This design was run with a modified .lib file in place of the original IHP SG13G2 PDK's. Gate delays, capacitances and power were changed (see the excerpt below), so these are not the results of the original IHP SG13G2. The PDK's .lef, .gds and wire RC files are unchanged.

[src/rtl/alu_pkg.sv]
// Shared definitions for the 8-bit example ALU: opcode encoding and the
// fixed result returned when dividing by zero.
package alu_pkg;

  // 4-bit opcode carried on ui_in[7:4]; 13..15 are reserved and yield zero
  typedef enum logic [3:0] {
    OP_ADD  = 4'd0,
    OP_SUB  = 4'd1,
    OP_MUL  = 4'd2,
    OP_DIV  = 4'd3,
    OP_AND  = 4'd4,
    OP_OR   = 4'd5,
    OP_NOTA = 4'd6,
    OP_NOTB = 4'd7,
    OP_SQA  = 4'd8,
    OP_SQB  = 4'd9,
    OP_LT   = 4'd10,
    OP_EQ   = 4'd11,
    OP_GT   = 4'd12
  } op_e;

  // Division by zero saturates to all ones rather than producing X
  localparam logic [7:0] DIV0_RESULT = 8'hFF;

  // Result value used for the reserved opcodes
  localparam logic [7:0] RESERVED_RESULT = 8'h00;

endpackage : alu_pkg

[src/rtl/alu8_comb.sv]
// Purely combinational 8-bit ALU core. All arithmetic is unsigned and keeps
// only the low 8 bits; every opcode, including reserved ones, gives a defined
// result.
module alu8_comb
  import alu_pkg::*;
(
  input  logic [3:0] sel,
  input  logic [7:0] a,
  input  logic [7:0] b,
  output logic [7:0] r
);

  // Select the operation; 8-bit wide expressions naturally truncate mod 256
  always_comb begin
    r = RESERVED_RESULT;
    case (op_e'(sel))
      OP_ADD:  r = a + b;
      OP_SUB:  r = a - b;
      OP_MUL:  r = a * b;
      OP_DIV:  r = (b == 8'd0) ? DIV0_RESULT : (a / b);
      OP_AND:  r = a & b;
      OP_OR:   r = a | b;
      OP_NOTA: r = ~a;
      OP_NOTB: r = ~b;
      OP_SQA:  r = a * a;
      OP_SQB:  r = b * b;
      OP_LT:   r = (a < b)  ? 8'h01 : 8'h00;
      OP_EQ:   r = (a == b) ? 8'h01 : 8'h00;
      OP_GT:   r = (a > b)  ? 8'h01 : 8'h00;
      default: r = RESERVED_RESULT;
    endcase
  end

endmodule : alu8_comb

[src/rtl/tt_um_example_alu.sv]
// TinyTapeout-style wrapper around the 8-bit ALU. ui_in supplies the opcode
// and a 4-bit operand A, uio_in supplies operand B, and the result is held
// in a register driven on uo_out. The uio bank is used purely as inputs.
module tt_um_example_alu
  import alu_pkg::*;
(
  input  logic       clk,
  input  logic       rst,
  input  logic       ena,
  input  logic [7:0] ui_in,
  input  logic [7:0] uio_in,
  output logic [7:0] uo_out,
  output logic [7:0] uio_out,
  output logic [7:0] uio_oe
);

  logic [3:0] sel;
  logic [7:0] op_a;
  logic [7:0] op_b;
  logic [7:0] next_result;
  logic [7:0] result_q;

  assign sel  = ui_in[7:4];
  assign op_a = {4'b0000, ui_in[3:0]};
  assign op_b = uio_in;

  alu8_comb u_alu (
    .sel (sel),
    .a   (op_a),
    .b   (op_b),
    .r   (next_result)
  );

  // Result register: cleared asynchronously, loads only on enabled edges
  always_ff @(posedge clk or posedge rst) begin
    if (rst) begin
      result_q <= 8'h00;
    end else if (ena) begin
      result_q <= next_result;
    end
  end

  assign uo_out  = result_q;
  assign uio_out = 8'h00;
  assign uio_oe  = 8'h00;

endmodule : tt_um_example_alu

[config.mk]
export PLATFORM = ihp-sg13g2
export DESIGN_NAME = tt_um_example_alu
export DESIGN_NICKNAME = d
export VERILOG_FILES = /design/src/rtl/alu_pkg.sv /design/src/rtl/alu8_comb.sv /design/src/rtl/tt_um_example_alu.sv
export SDC_FILE = /design/constraint.sdc
export NUM_CORES = 1
export LEC_CHECK = 0
export BUFFER_PORTS_ARGS = -buffer_cell sg13g2_buf_4
export CAP_MARGIN = 20
export CORE_MARGIN = 25
export CORE_UTILIZATION = 63
export CTS_BUF_LIST = sg13g2_buf_8
export CTS_CLUSTER_SIZE = 7
export DETAILED_ROUTE_END_ITERATION = 10
export GPL_TIMING_DRIVEN = 1
export LIB_FILES = /design/modified/sg13g2_stdcell_typ_1p20V_25C.lib
export PLACE_DENSITY_LB_ADDON = 0.2
export SYNTH_ARGS = -nofsm -noshare
export SYNTH_HDL_FRONTEND = slang
export SYNTH_SLANG_ARGS = --single-unit
[constraint.sdc]
create_clock -name clk -period 1.32 [get_ports clk]
set_input_delay 0.264 -clock clk [delete_from_list [all_inputs] [get_ports clk]]
set_output_delay 0.264 -clock clk [all_outputs]
set_load 0.02 [all_outputs]
[ihp-sg13g2_excerpts/config.mk]
# Excerpt of ihp-sg13g2/config.mk
# The design's config.mk overrides what is set with ?=.
export DONT_USE_CELLS += \
sg13g2_lgcp_1 \
sg13g2_sighold \
sg13g2_slgcp_1 \
sg13g2_dfrbp_2
export CORE_MARGIN ?= 17.5
export PLACE_DENSITY ?= 0.65
export MIN_ROUTING_LAYER    ?= Metal2
export MAX_ROUTING_LAYER    ?= Metal5
[ihp-sg13g2_excerpts/tech.lef]
# Excerpt of ihp-sg13g2/lef/sg13g2_tech.lef
LAYER Metal2
  TYPE ROUTING ;
  DIRECTION VERTICAL ;
  PITCH 0.48 ;
  WIDTH 0.20 ;
END Metal2
LAYER Metal3
  TYPE ROUTING ;
  DIRECTION HORIZONTAL ;
  PITCH 0.42 ;
  WIDTH 0.20 ;
END Metal3
LAYER Metal4
  TYPE ROUTING ;
  DIRECTION VERTICAL ;
  PITCH 0.48 ;
  WIDTH 0.20 ;
END Metal4
LAYER Metal5
  TYPE ROUTING ;
  DIRECTION HORIZONTAL ;
  PITCH 0.42 ;
  WIDTH 0.20 ;
END Metal5
# Excerpt of ihp-sg13g2/lef/sg13g2_stdcell.lef
SITE CoreSite
  CLASS CORE ;
  SIZE 0.48 BY 3.78 ;
END CoreSite
[ihp-sg13g2_excerpts/setRC.tcl]
# Excerpt of ihp-sg13g2/setRC.tcl
# kohm/um and pF/um, for estimates until the routed wires are extracted.
set_layer_rc -layer Metal2 -resistance 2.53519E-03 -capacitance 1.69121E-04
set_layer_rc -layer Metal3 -resistance 1.54329E-03 -capacitance 1.82832E-04
set_layer_rc -layer Metal4 -resistance 6.31424E-04 -capacitance 1.66454E-04
set_layer_rc -layer Metal5 -resistance 6.84051E-04 -capacitance 8.57431E-05
set_wire_rc -signal -resistance 2.07259E-03 -capacitance 1.73072E-04
set_wire_rc -clock -resistance 2.48603E-03 -capacitance 1.44812E-04
[ihp-sg13g2_excerpts/modified/cells.lib]
/* Modified .lib (not the original IHP SG13G2 values) */
/* Excerpt of the modified library that the flow read. It holds, for a selection of cell families,
   the type with the most total area after synthesis of the first run. It also covers part of the
   worst setup path after layout of the first run. Some of that path's arcs have their delay table,
   with only the index points near the path's slews and loads. Of an arc's conditions, only those
   that set its delay on the path are kept. The other tables are samples, cut to their first index
   points. Other cells, attributes and tables are omitted. */
/* /design/modified/sg13g2_stdcell_typ_1p20V_25C.lib (modified) */
library (sg13g2_stdcell_typ_1p20V_25C) {
  delay_model : table_lookup;
  capacitive_load_unit (1,pf);
  leakage_power_unit : "1pW";
  time_unit : "1ns";
  voltage_unit : "1V";
  nom_voltage : 1.2;
  power_lut_template (POWER_7x7ds1) {
    variable_1 : input_transition_time;
    variable_2 : total_output_net_capacitance;
  }
  lu_table_template (TIMING_DELAY_7x7ds1) {
    variable_1 : input_net_transition;
    variable_2 : total_output_net_capacitance;
  }
  power_lut_template (passive_POWER_7x1ds1) {
    variable_1 : input_transition_time;
  }
  cell (sg13g2_a21oi_1) {
    area : 9.072;
    cell_leakage_power : 106.464;
    pin (Y) {
      direction : "output";
      function : "!((A1*A2)+B1)";
      max_capacitance : 0.3;
    }
    pin (A1) {
      direction : "input";
      capacitance : 0.00331531;
    }
    pin (A2) {
      direction : "input";
      capacitance : 0.00335444;
    }
    pin (B1) {
      direction : "input";
      capacitance : 0.00316612;
    }
  }
  cell (sg13g2_a221oi_1) {
    area : 14.5152;
    pin (Y) {
      direction : "output";
      function : "!((A1*A2)+(B1*B2)+C1)";
      max_capacitance : 0.3;
      timing () {
        related_pin : "B2";
        timing_sense : negative_unate;
        timing_type : combinational;
        when : "(A1 * !A2 * B1 * !C1)";
        cell_fall (TIMING_DELAY_7x7ds1) {
          index_1 ("0.0186, 0.0966");
          index_2 ("0.001, 0.0234");
          values ( \
            "0.0269388, 0.0780608", \
            "0.0432037, 0.0983448" \
          );
        }
      }
    }
    pin (A1) {
      direction : "input";
      capacitance : 0.00326321;
    }
    pin (A2) {
      direction : "input";
      capacitance : 0.00330272;
    }
    pin (B1) {
      direction : "input";
      capacitance : 0.00321698;
    }
    pin (B2) {
      direction : "input";
      capacitance : 0.00332265;
    }
    pin (C1) {
      direction : "input";
      capacitance : 0.00314149;
    }
  }
  cell (sg13g2_and2_1) {
    area : 9.072;
    cell_leakage_power : 90.8226;
    pin (X) {
      direction : "output";
      function : "(A*B)";
      max_capacitance : 0.3;
    }
    pin (A) {
      direction : "input";
      capacitance : 0.00261884;
    }
    pin (B) {
      direction : "input";
      capacitance : 0.0026122;
    }
  }
  cell (sg13g2_and3_1) {
    area : 12.7008;
    pin (X) {
      direction : "output";
      function : "(A*B*C)";
      max_capacitance : 0.3;
      timing () {
        related_pin : "A";
        timing_sense : positive_unate;
        timing_type : combinational;
        cell_rise (TIMING_DELAY_7x7ds1) {
          index_1 ("0.0186, 0.0966, 0.174");
          index_2 ("0.001, 0.0234, 0.039");
          values ( \
            "0.0656273, 0.120821, 0.152914", \
            "0.088841, 0.144407, 0.17671", \
            "0.10574, 0.162426, 0.194746" \
          );
        }
      }
    }
    pin (A) {
      direction : "input";
      capacitance : 0.00261179;
    }
    pin (B) {
      direction : "input";
      capacitance : 0.00258984;
    }
    pin (C) {
      direction : "input";
      capacitance : 0.00259815;
    }
  }
  cell (sg13g2_buf_1) {
    area : 7.2576;
    cell_leakage_power : 103.698;
    pin (X) {
      direction : "output";
      function : "A";
      max_capacitance : 0.3;
    }
    pin (A) {
      direction : "input";
      capacitance : 0.00230866;
    }
  }
  cell (sg13g2_buf_2) {
    area : 9.072;
    pin (X) {
      direction : "output";
      function : "A";
      max_capacitance : 0.6;
      timing () {
        related_pin : "A";
        timing_sense : positive_unate;
        timing_type : combinational;
        cell_rise (TIMING_DELAY_7x7ds1) {
          index_1 ("0.0186, 0.0966");
          index_2 ("0.0468, 0.078");
          values ( \
            "0.0757212, 0.10198", \
            "0.0988338, 0.125064" \
          );
        }
      }
    }
    pin (A) {
      direction : "input";
      capacitance : 0.00267165;
    }
  }
  cell (sg13g2_dfrbpq_1) {
    area : 48.9888;
    cell_leakage_power : 321.625;
    pin (Q) {
      direction : "output";
      function : "IQ";
      max_capacitance : 0.3;
      timing () {
        related_pin : "CLK";
        timing_sense : non_unate;
        timing_type : rising_edge;
        cell_rise (TIMING_DELAY_7x7ds1) {
          index_1 ("0.0186, 0.0966");
          index_2 ("0.001, 0.0234, 0.039");
          values ( \
            "0.0844085, 0.11964, 0.143031", \
            "0.104697, 0.140239, 0.163692" \
          );
        }
      }
    }
    pin (CLK) {
      direction : "input";
      capacitance : 0.00218805;
      internal_power () {
        rise_power (passive_POWER_7x1ds1) {
          index_1 ("0.0186, 0.0966");
          values ( \
            "0.0117096, 0.0113001" \
          );
        }
      }
    }
    pin (D) {
      direction : "input";
      capacitance : 0.0011215;
    }
    pin (RESET_B) {
      direction : "input";
      capacitance : 0.00401846;
    }
    ff (IQ,IQN) {
      clear : "RESET_B'";
      clocked_on : "CLK";
      next_state : "D";
    }
  }
  cell (sg13g2_inv_1) {
    area : 5.4432;
    cell_leakage_power : 78.124;
    pin (Y) {
      direction : "output";
      function : "!(A)";
      max_capacitance : 0.3;
      timing () {
        related_pin : "A";
        timing_sense : negative_unate;
        timing_type : combinational;
        cell_rise (TIMING_DELAY_7x7ds1) {
          index_1 ("0.0186, 0.0966, 0.174");
          index_2 ("0.001, 0.0234");
          values ( \
            "0.0154235, 0.0636727", \
            "0.0298751, 0.0955342", \
            "0.0370945, 0.120773" \
          );
        }
      }
    }
    pin (A) {
      direction : "input";
      capacitance : 0.00232263;
    }
  }
  cell (sg13g2_mux2_1) {
    area : 18.144;
    cell_leakage_power : 211.852;
    pin (X) {
      direction : "output";
      function : "(!S*A0)+(S*A1)";
      max_capacitance : 0.3;
      timing () {
        related_pin : "A0";
        timing_sense : positive_unate;
        timing_type : combinational;
        cell_rise (TIMING_DELAY_7x7ds1) {
          index_1 ("0.0186, 0.0966, 0.174");
          index_2 ("0.001, 0.0234");
          values ( \
            "0.0730967, 0.138437", \
            "0.105955, 0.171603", \
            "0.128315, 0.194789" \
          );
        }
      }
    }
    pin (A0) {
      direction : "input";
      capacitance : 0.00216883;
    }
    pin (A1) {
      direction : "input";
      capacitance : 0.00225;
    }
    pin (S) {
      direction : "input";
      capacitance : 0.00393924;
    }
  }
  cell (sg13g2_nand2_1) {
    area : 7.2576;
    cell_leakage_power : 82.8705;
    pin (Y) {
      direction : "output";
      function : "!(A*B)";
      max_capacitance : 0.3;
      internal_power () {
        related_pin : "B";
        rise_power (POWER_7x7ds1) {
          index_1 ("0.0186, 0.0966, 0.174");
          index_2 ("0.001, 0.0234");
          values ( \
            "0.00168797, 0.00181564", \
            "0.00155596, 0.00169785", \
            "0.00165664, 0.00164448" \
          );
        }
      }
    }
    pin (A) {
      direction : "input";
      capacitance : 0.00300137;
    }
    pin (B) {
      direction : "input";
      capacitance : 0.00309724;
    }
  }
  cell (sg13g2_nand3_1) {
    area : 9.072;
    pin (Y) {
      direction : "output";
      function : "!(A*B*C)";
      max_capacitance : 0.3;
      timing () {
        related_pin : "C";
        timing_sense : negative_unate;
        timing_type : combinational;
        cell_fall (TIMING_DELAY_7x7ds1) {
          index_1 ("0.0966, 0.174");
          index_2 ("0.001, 0.0234");
          values ( \
            "0.058854, 0.158872", \
            "0.0709212, 0.17763" \
          );
        }
      }
    }
    pin (A) {
      direction : "input";
      capacitance : 0.00299496;
    }
    pin (B) {
      direction : "input";
      capacitance : 0.00312987;
    }
    pin (C) {
      direction : "input";
      capacitance : 0.00309834;
    }
  }
  cell (sg13g2_nor2_1) {
    area : 7.2576;
    cell_leakage_power : 76.2896;
    pin (Y) {
      direction : "output";
      function : "!(A+B)";
      max_capacitance : 0.3;
    }
    pin (A) {
      direction : "input";
      capacitance : 0.00237173;
    }
    pin (B) {
      direction : "input";
      capacitance : 0.00227687;
    }
  }
  cell (sg13g2_nor2b_1) {
    area : 9.072;
    pin (Y) {
      direction : "output";
      function : "!(A+!B_N)";
      max_capacitance : 0.3;
      timing () {
        related_pin : "A";
        timing_sense : negative_unate;
        timing_type : combinational;
        cell_fall (TIMING_DELAY_7x7ds1) {
          index_1 ("0.0186, 0.0966");
          index_2 ("0.001, 0.0234");
          values ( \
            "0.0196784, 0.0663413", \
            "0.0387713, 0.107809" \
          );
        }
      }
    }
    pin (A) {
      direction : "input";
      capacitance : 0.00228031;
    }
    pin (B_N) {
      direction : "input";
      capacitance : 0.00176743;
    }
  }
  cell (sg13g2_o21ai_1) {
    area : 9.072;
    cell_leakage_power : 100.046;
    pin (Y) {
      direction : "output";
      function : "!((A1+A2)*B1)";
      max_capacitance : 0.3;
      timing () {
        related_pin : "A1";
        timing_sense : negative_unate;
        timing_type : combinational;
        cell_rise (TIMING_DELAY_7x7ds1) {
          index_1 ("0.0186, 0.0966");
          index_2 ("0.001, 0.0234, 0.039");
          values ( \
            "0.0340892, 0.11405, 0.168802", \
            "0.0486276, 0.130576, 0.185473" \
          );
        }
      }
      internal_power () {
        related_pin : "B1";
        rise_power (POWER_7x7ds1) {
          index_1 ("0.0186, 0.0966");
          index_2 ("0.001, 0.0234");
          values ( \
            "0.00155353, 0.00202463", \
            "0.00141284, 0.00180812" \
          );
        }
      }
    }
    pin (A1) {
      direction : "input";
      capacitance : 0.00330412;
    }
    pin (A2) {
      direction : "input";
      capacitance : 0.00327379;
    }
    pin (B1) {
      direction : "input";
      capacitance : 0.00314544;
    }
  }
  cell (sg13g2_or3_1) {
    area : 12.7008;
    cell_leakage_power : 87.7846;
    pin (X) {
      direction : "output";
      function : "(A+B+C)";
      max_capacitance : 0.3;
      timing () {
        related_pin : "C";
        timing_sense : positive_unate;
        timing_type : combinational;
        cell_fall (TIMING_DELAY_7x7ds1) {
          index_1 ("0.0186, 0.0966");
          index_2 ("0.001, 0.0234, 0.039");
          values ( \
            "0.0878592, 0.146141, 0.176099", \
            "0.110218, 0.169007, 0.198729" \
          );
        }
      }
    }
    pin (A) {
      direction : "input";
      capacitance : 0.00264611;
    }
    pin (B) {
      direction : "input";
      capacitance : 0.00257818;
    }
    pin (C) {
      direction : "input";
      capacitance : 0.00245114;
    }
  }
  cell (sg13g2_tielo) {
    area : 7.2576;
    cell_leakage_power : 57.2695;
    pin (L_LO) {
      direction : "output";
      function : "0";
    }
  }
  cell (sg13g2_xnor2_1) {
    area : 14.5152;
    cell_leakage_power : 200.61;
    pin (Y) {
      direction : "output";
      function : "!(A^B)";
      max_capacitance : 0.3;
      timing () {
        related_pin : "A";
        timing_sense : non_unate;
        timing_type : combinational;
        cell_rise (TIMING_DELAY_7x7ds1) {
          index_1 ("0.0186, 0.0966, 0.174");
          index_2 ("0.001, 0.0234, 0.039");
          values ( \
            "0.0451488, 0.154724, 0.229368", \
            "0.0680084, 0.181424, 0.25637", \
            "0.0822092, 0.204485, 0.280078" \
          );
        }
      }
    }
    pin (A) {
      direction : "input";
      capacitance : 0.0062964;
    }
    pin (B) {
      direction : "input";
      capacitance : 0.00569891;
    }
  }
}
Results with the modified .lib:
The excerpt's cells in the synthesized netlist of the first run

Cells by type:

| cell             | count | area of all instances (µm²) |
|---|---|---|
| o21ai_1          | 53    | 480.8 |
| nand2_1          | 57    | 413.7 |
| dfrbpq_1         | 8     | 391.9 |
| xnor2_1          | 24    | 348.4 |
| buf_1            | 47    | 341.1 |
| a21oi_1          | 35    | 317.5 |
| nor2_1           | 37    | 268.5 |
| a221oi_1         | 17    | 246.8 |
| and2_1           | 18    | 163.3 |
| nand3_1          | 14    | 127.0 |
| inv_1            | 23    | 125.2 |
| buf_2            | 12    | 108.9 |
| mux2_1           | 5     | 90.7 |
| nor2b_1          | 9     | 81.6 |
| or3_1            | 6     | 76.2 |
| and3_1           | 3     | 38.1 |
| tielo            | 1     | 7.3 |
| other types (14) | 114   | 1,350.9 |
| all cells        | 483   | 4,977.8 |

Slew, load and delay along the final worst setup path of the first run

Extracted parasitics: loads include the wires, and delays are computed at the effective capacitance, not at the whole load.

Path type: input port to flip-flop
Arrival at the input port: 0.2640 ns

Arc by arc:

| cell     | timing arc | edges      | wire delay to the input (ns) | slew at the input (ns) | load (pF) | arc delay (ns) |
|---|---|---|---|---|---|---|
| buf_4    | A->X       | rise->rise | 0.0001                       | 0.0001                 | 0.0289    | 0.0501 |
| buf_2    | A->X       | rise->rise | 0.0003                       | 0.0260                 | 0.0512    | 0.0812 |
| nor2b_1  | A->Y       | rise->fall | 0.0005                       | 0.0666                 | 0.0071    | 0.0478 |
| and2_1   | B->X       | fall->fall | 0.0001                       | 0.0331                 | 0.0130    | 0.0718 |
| o21ai_1  | A1->Y      | fall->rise | 0.0002                       | 0.0362                 | 0.0204    | 0.1067 |
| nand3_1  | C->Y       | rise->fall | 0.0002                       | 0.1161                 | 0.0042    | 0.0767 |
| a21o_1   | A2->X      | fall->fall | 0.0000                       | 0.0458                 | 0.0095    | 0.0734 |
| buf_1    | A->X       | fall->fall | 0.0001                       | 0.0244                 | 0.0401    | 0.0883 |
| or3_1    | C->X       | fall->fall | 0.0008                       | 0.0774                 | 0.0043    | 0.1133 |
| a221oi_1 | B1->Y      | fall->rise | 0.0000                       | 0.0293                 | 0.0111    | 0.1026 |
| and3_1   | A->X       | rise->rise | 0.0001                       | 0.1076                 | 0.0054    | 0.1021 |
| a221oi_1 | B2->Y      | rise->fall | 0.0000                       | 0.0304                 | 0.0042    | 0.0367 |

Arrival time: 1.2173 ns
Required time: 1.3223 ns
Setup slack: 0.1050 ns

Results with the modified .lib:
==> results.cfg, run 1 <==
[global_route]
grt_start_max_net_pins = 9
gr-usage-metal2 = 0.2049
grt_pass1_vias = 3292
grt_usage = 0.08329
busiest_layer = Metal2
grt_use_metal4 = 0.0009390
grt_pass1_wl_um = 19630
use_metal3 = 0.1351
antenna_found_initial = 0
overflow = 0

[worst_setup_path]
required_ns = 1.32
arrival_ns = 1.22
cpPeakStageDelay_ns = 0.11
critical_path.slowest_cell = o21ai_1
cp.depth = 12
path_common_cell = a221oi_1
critPathTopFamily = simple AND/OR/NAND/NOR gates
critical_path_buf_inv_count = 3
startpoint_type = primary input
r2r_cells = 2
path_cells = buf_4 -> buf_2 -> nor2b_1 -> and2_1 -> o21ai_1 -> nand3_1 -> a21o_1 -> buf_1 -> or3_1 -> a221oi_1 -> and3_1 -> a221oi_1
end_kind = flop
cp_max_fo = 8
worstSetupPathType = in2reg

[synthesis]
synth_ff_type = dfrbpq_1
avgSynthCellArea_um2 = 10.31
synth_common_cells = nand2_1 (57), o21ai_1 (53), buf_1 (47), nor2_1 (37), a21oi_1 (35)
synth.top_cell.area_share = 0.09659
synth_compound_area_frac = 0.2958
syn_inst = 483
yosys.area_share.simple = 0.3492
post-synth-top-count-cell = nand2_1
synth_xor_area_frac = 0.1225
ys_ff_latch = 8
synth.top_cells.by_area = o21ai_1 (9.7%), nand2_1 (8.3%), dfrbpq_1 (7.9%), xnor2_1 (7.0%), buf_1 (6.9%)
synth_area_um2 = 4979
synth_comb_area_leader = simple AND/OR/NAND/NOR gates
synthMuxAreaShare = 0.01822
yosysWarnings = 1
yosys.area.top_type = o21ai_1
synth.distinct_cells = 31
yosysSeqAreaShare = 0.07873

[finish]
fin_nets = 551
multi_input_area_um2 = 3919
largest_reg_flops = 8
final_util = 0.7172
synthToLayoutAreaGrowth_pct = 10.60
register_area_um2 = 391.9
fillers = 429
layout-drive-gt1-share = 0.07736
n_antenna_cell = 0

[die]
dieArea_um2 = 19290
die_h_um = 138.9
ios = 43
core_um2 = 7679
initial_core_util = 0.6484
rows = 23
die_x_um = 138.9
taps = 0

[place]
dp_hpwl_um = 10210
gp_congestion = 0.5172
io_buffer_count = 26

[timing]
hold_violations = 0
slew_headroom = 0.8911
finalSetupViolations = 0
finalClockSkew_ns = 0
setup_tns_ns = 0
drv_fanout = 0
drv_slew = 0
whs_ns = 0.1560
max_freq_ghz = 0.8230
tightestPinTransition_ns = 0.2730
rsz0062_at_grt = false
layout_min_cycle_time_ns = 1.215
finalCritPeriodShare = 0.9205

[worst_hold_path]
hold_path.class = reg2reg
min_delay_path_depth = 2

[routing]
wl_metal3_um = 5788
totalWireLength_um = 12280
metal4_length_um = 876
wire_per_inst_um = 23.16
drt_iter0_markers = 330
first_pass_iters = 4
num_vias = 3478
via_per_inst = 6.562
route.antenna.remaining_nets = 0
wl_metal2_um = 5610
route.detailed.drc = 0

[power_and_ir_drop]
p_seq_frac = 0.277
p_int_w = 0.0009487
finalPower_w = 0.001453
p_sw_frac = 0.3472
ir_drop_mv = 3.733
leakagePower_nw = 151.7
powerDensity_nw_per_um2 = 263.9
combPwrFrac = 0.549
clkPwrFrac = 0.174
p_switching_w = 0.0005046

[job]
cap_viol_max_count = 0

[clock_tree]
root_buffer = buf_8
htreeDepth = 1
clock_path_buffers = 2
numCtsBuffers = 3
cts_sinks = 8
clk_pin_slew_ns = 0.01
cts_hold_buf = 0
cts_tree = done
clk_latency_ns = 0.07

[outcome]
status = completed
## stage by stage
stage	instance area [µm²]	std cells	setup slack, ns
after floorplan	5088	498	0.1505
after global placement	5412	525	0.06815
after detailed placement	5412	525	0.01212
after CTS	5483	528	0.08359
after global routing	5507	530	0.02354
final	5507	530	0.1050
## kinds of logic after synthesis
group / Yosys count
compound gates: 142
other cells: 1
xor+xnor: 42
buf+inv: 87
flops: 8
simple gates: 198
mux: 5
## cells in the final DEF (no fill, tap or decap), drive strengths merged, types with 6 or more instances in the layout
cell	count
a21o	14
a21oi	35
a221oi	17
a22oi	23
and2	18
buf	95
dfrbpq	8
inv	24
nand2	57
nand2b	8
nand3	14
nand4	7
nor2	37
nor2b	9
nor3	20
nor4	6
o21ai	53
or3	6
tielo	16
xnor2	24
xor2	18
## repair_timing
| item | CTS | global route |
|---|---|---|
| setup buffers | 0 | 2 |
| resized for setup | 0 | 1 |
| setup endpoints to repair | 0 | 2 |
## power groups by stage
| stage | combinational [W] | sequential, W | clock, W |
|---|---|---|---|
| after global routing | 0.000866 | 0.000405 | 0.000267 |
| after floorplan | 0.000557 | 0.000422 | 0 |
| after CTS | 0.000775 | 0.000403 | 0.000258 |
| after detailed placement | 0.000774 | 0.000404 | 0 |
| after global placement | 0.000757 | 0.000403 | 0 |
| final | 0.000798 | 0.000403 | 0.000253 |
## worst register-to-register path, stage by stage, from the launching register on
cell	delay, ns
dfrbpq_1	0.10
inv_1	0.02
a221oi_1	0.07
## area by class of cell
| class | count | share of cell area |
|---|---|---|
| multi-input cells | 387 | 0.7117 |
| repair buffers | 92 | 0.1591 |
| flip-flops and latches | 8 | 0.07117 |
| inverters | 24 | 0.02405 |
| tie cells | 16 | 0.02109 |
| clock buffers | 3 | 0.01285 |
## routing by layer
layer   share of wire  up-vias
Metal2           0.46     1563
Metal4          0.071        0
Metal3           0.47      173
Metal5              0        -
Metal1              -     1742
## final timing paths
check	slack, ns	to	start
max in group asynchronous	0.89	uo_out[6]$_DFFE_PP0P_	rst
worst min register to register	0.16	uo_out[2]$_DFFE_PP0P_	uo_out[2]$_DFFE_PP0P_
min in group asynchronous	0.42	uo_out[2]$_DFFE_PP0P_	rst
worst min-delay path	0.16	uo_out[2]$_DFFE_PP0P_	uo_out[2]$_DFFE_PP0P_
worst max-delay path	0.10	uo_out[0]$_DFFE_PP0P_	ui_in[1]
worst max register to register	1.06	uo_out[7]$_DFFE_PP0P_	uo_out[7]$_DFFE_PP0P_
No activity file was read; power rests on OpenSTA's default activity.
==> run 2: changes to the inputs <==
--- a/config.mk
+++ b/config.mk
@@ -8,8 +8,8 @@
 export BUFFER_PORTS_ARGS = -buffer_cell sg13g2_buf_4
 export CAP_MARGIN = 20
 export CORE_MARGIN = 25
-export CORE_UTILIZATION = 63
-export CTS_BUF_LIST = sg13g2_buf_8
+export CORE_UTILIZATION = 62
+export CTS_BUF_LIST = sg13g2_buf_16
 export CTS_CLUSTER_SIZE = 7
 export DETAILED_ROUTE_END_ITERATION = 10
 export GPL_TIMING_DRIVEN = 1
Results with the modified .lib:
==> run 2 against run 1 <==
Sequential share of layout area barely moved. Final cell count down 0.38%. Total power increased by 15%. Sequential power about the same. Fmax rose by 0.96%. Critical endpoint is now uo_out[7]$_DFFE_PP0P_. Register-to-register slack is essentially flat. Cell area increased by 0.56%. Clock power rose by 91%. Via count rose by 0.52%. First-iteration DRC count shrank 0.30%. Combinational power down 0.8%.
==> results.cfg, run 2 (synthesis gave the netlist of run 1 again) <==
[outcome]
status = completed

[worst_setup_path]
required_ns = 1.32
cp_max_fo = 7
r2r_end = uo_out[0]$_DFFE_PP0P_
timing.rr.start = uo_out[0]$_DFFE_PP0P_
worstSetupPathType = in2reg
startpoint_type = primary input
end_kind = flop
r2r_cells = 2
arrival_ns = 1.20
r2r_setup_slack_ns = 1.06

[timing]
tightestPinTransition_ns = 0.2961
rsz0062_at_grt = false
layout_min_cycle_time_ns = 1.203
drv_fanout = 0
drv_slew = 0
finalClockSkew_ns = 0
finalSetupViolations = 0
setup_tns_ns = 0
max_freq_ghz = 0.8309
finalCritPeriodShare = 0.9117
slew_headroom = 0.8819
hold_violations = 0

[clock_tree]
numCtsBuffers = 3
cts_sinks = 8
cts_hold_buf = 0
post_cts_resized = 0
clk_pin_slew_ns = 0.01
root_buffer = buf_16
clock_path_buffers = 2
cts_tree = done
htreeDepth = 1
clk_latency_ns = 0.07
post_cts.repair.setup_buffers = 0

[die]
ios = 43
die_x_um = 139.6
rows = 23
taps = 0
core_um2 = 7720
dieArea_um2 = 19490
die_h_um = 139.6
initial_core_util = 0.6449

[routing]
route.antenna.remaining_nets = 0
route.detailed.drc = 0
drt_iter0_markers = 329
via_per_inst = 6.621
num_vias = 3496
wire_per_inst_um = 23.80
totalWireLength_um = 12570
first_pass_iters = 5

[power_and_ir_drop]
ir_drop_mv = 4.919
powerDensity_nw_per_um2 = 303.1
finalPower_w = 0.001679
leakagePower_nw = 150.6

[global_route]
grt_start_max_net_pins = 9
grt_pass1_vias = 3258
grt_pass1_wl_um = 19840
busiest_layer = Metal2
antenna_found_initial = 0
grt_usage = 0.08503
grt_use_metal4 = 0.006788
overflow = 0
gr-usage-metal2 = 0.2074
use_metal3 = 0.1349

[finish]
layout-drive-gt1-share = 0.06818
fin_nets = 549
n_antenna_cell = 0
final_util = 0.7173
final_area_um2 = 5538
final_cell_mix = buf_1 (60), nand2_1 (57), o21ai_1 (53)
synthToLayoutAreaGrowth_pct = 11.22
final_common_cell = buf_1
largest_reg_flops = 8

[worst_hold_path]
whs_endpoint = uo_out[2]$_DFFE_PP0P_
worstHoldStart = uo_out[2]$_DFFE_PP0P_
hold_path.class = reg2reg
min_delay_path_depth = 2

[place]
io_buffer_count = 26
gp_congestion = 0.4992
placed_area_um2 = 5401
dp_hpwl_um = 10440

[job]
cap_viol_max_count = 0
run 2: cell types whose count changed in the layout (fill, tap and decap cells not counted), sizes merged:
cell / change
buf: -2
run 2: per-stage QoR:
step	hold WS (ns)	worst slack, ns	cells
floorplan	0.1747	0.1505	498
global placement	0.1529	0.05499	525
detailed placement	0.1560	0.06173	525
CTS	0.1583	0.1358	528
global route	0.1644	0.03858	528
finish	0.1574	0.1165	528
run 2: cell type report:
class	count	area, µm²
multi-input cells	387	3912
fillers	435	2183
repair buffers	90	849.1
flip-flops and latches	8	391.9
clock buffers	3	136.1
inverters	24	132.5
tie cells	16	116.1
run 2: power by group:
group	switching, W	total (W)	internal (W)
clock	0.0000902	0.000484	0.000393
combinational	0.000439	0.000792	0.000353
sequential	0.0000119	0.000403	0.000391
total	0.000541	0.00168	0.00114
run 2: worst max path at each step:
stage,depth (start not counted),endpoint,startpoint
finish,11,uo_out[7]$_DFFE_PP0P_,uio_in[1]
global placement,10,uo_out[0]$_DFFE_PP0P_,uio_in[5]
floorplan,11,uo_out[7]$_DFFE_PP0P_,uio_in[0]
global route,11,uo_out[7]$_DFFE_PP0P_,uio_in[1]
detailed placement,10,uo_out[0]$_DFFE_PP0P_,uio_in[4]
CTS,10,uo_out[0]$_DFFE_PP0P_,uio_in[4]
run 2: worst max-delay path: stages:
cell and delay (ns):
buf_4 0.05, buf_1 0.07, nand2_1 0.05, xor2_1 0.09, xnor2_1 0.13, xor2_1 0.19, nor2_1 0.09, a221oi_1 0.09
a21oi_1 0.05, xnor2_1 0.08, a221oi_1 0.07
run 2: metal layers:
layer / share of wire / routed length (µm) / vias up
Metal2: 0.45 / 5694 / 1579
Metal1: - / - / 1738
Metal3: 0.46 / 5757 / 176
Metal5: 0.0012 / 15 / -
Metal4: 0.087 / 1097 / 3
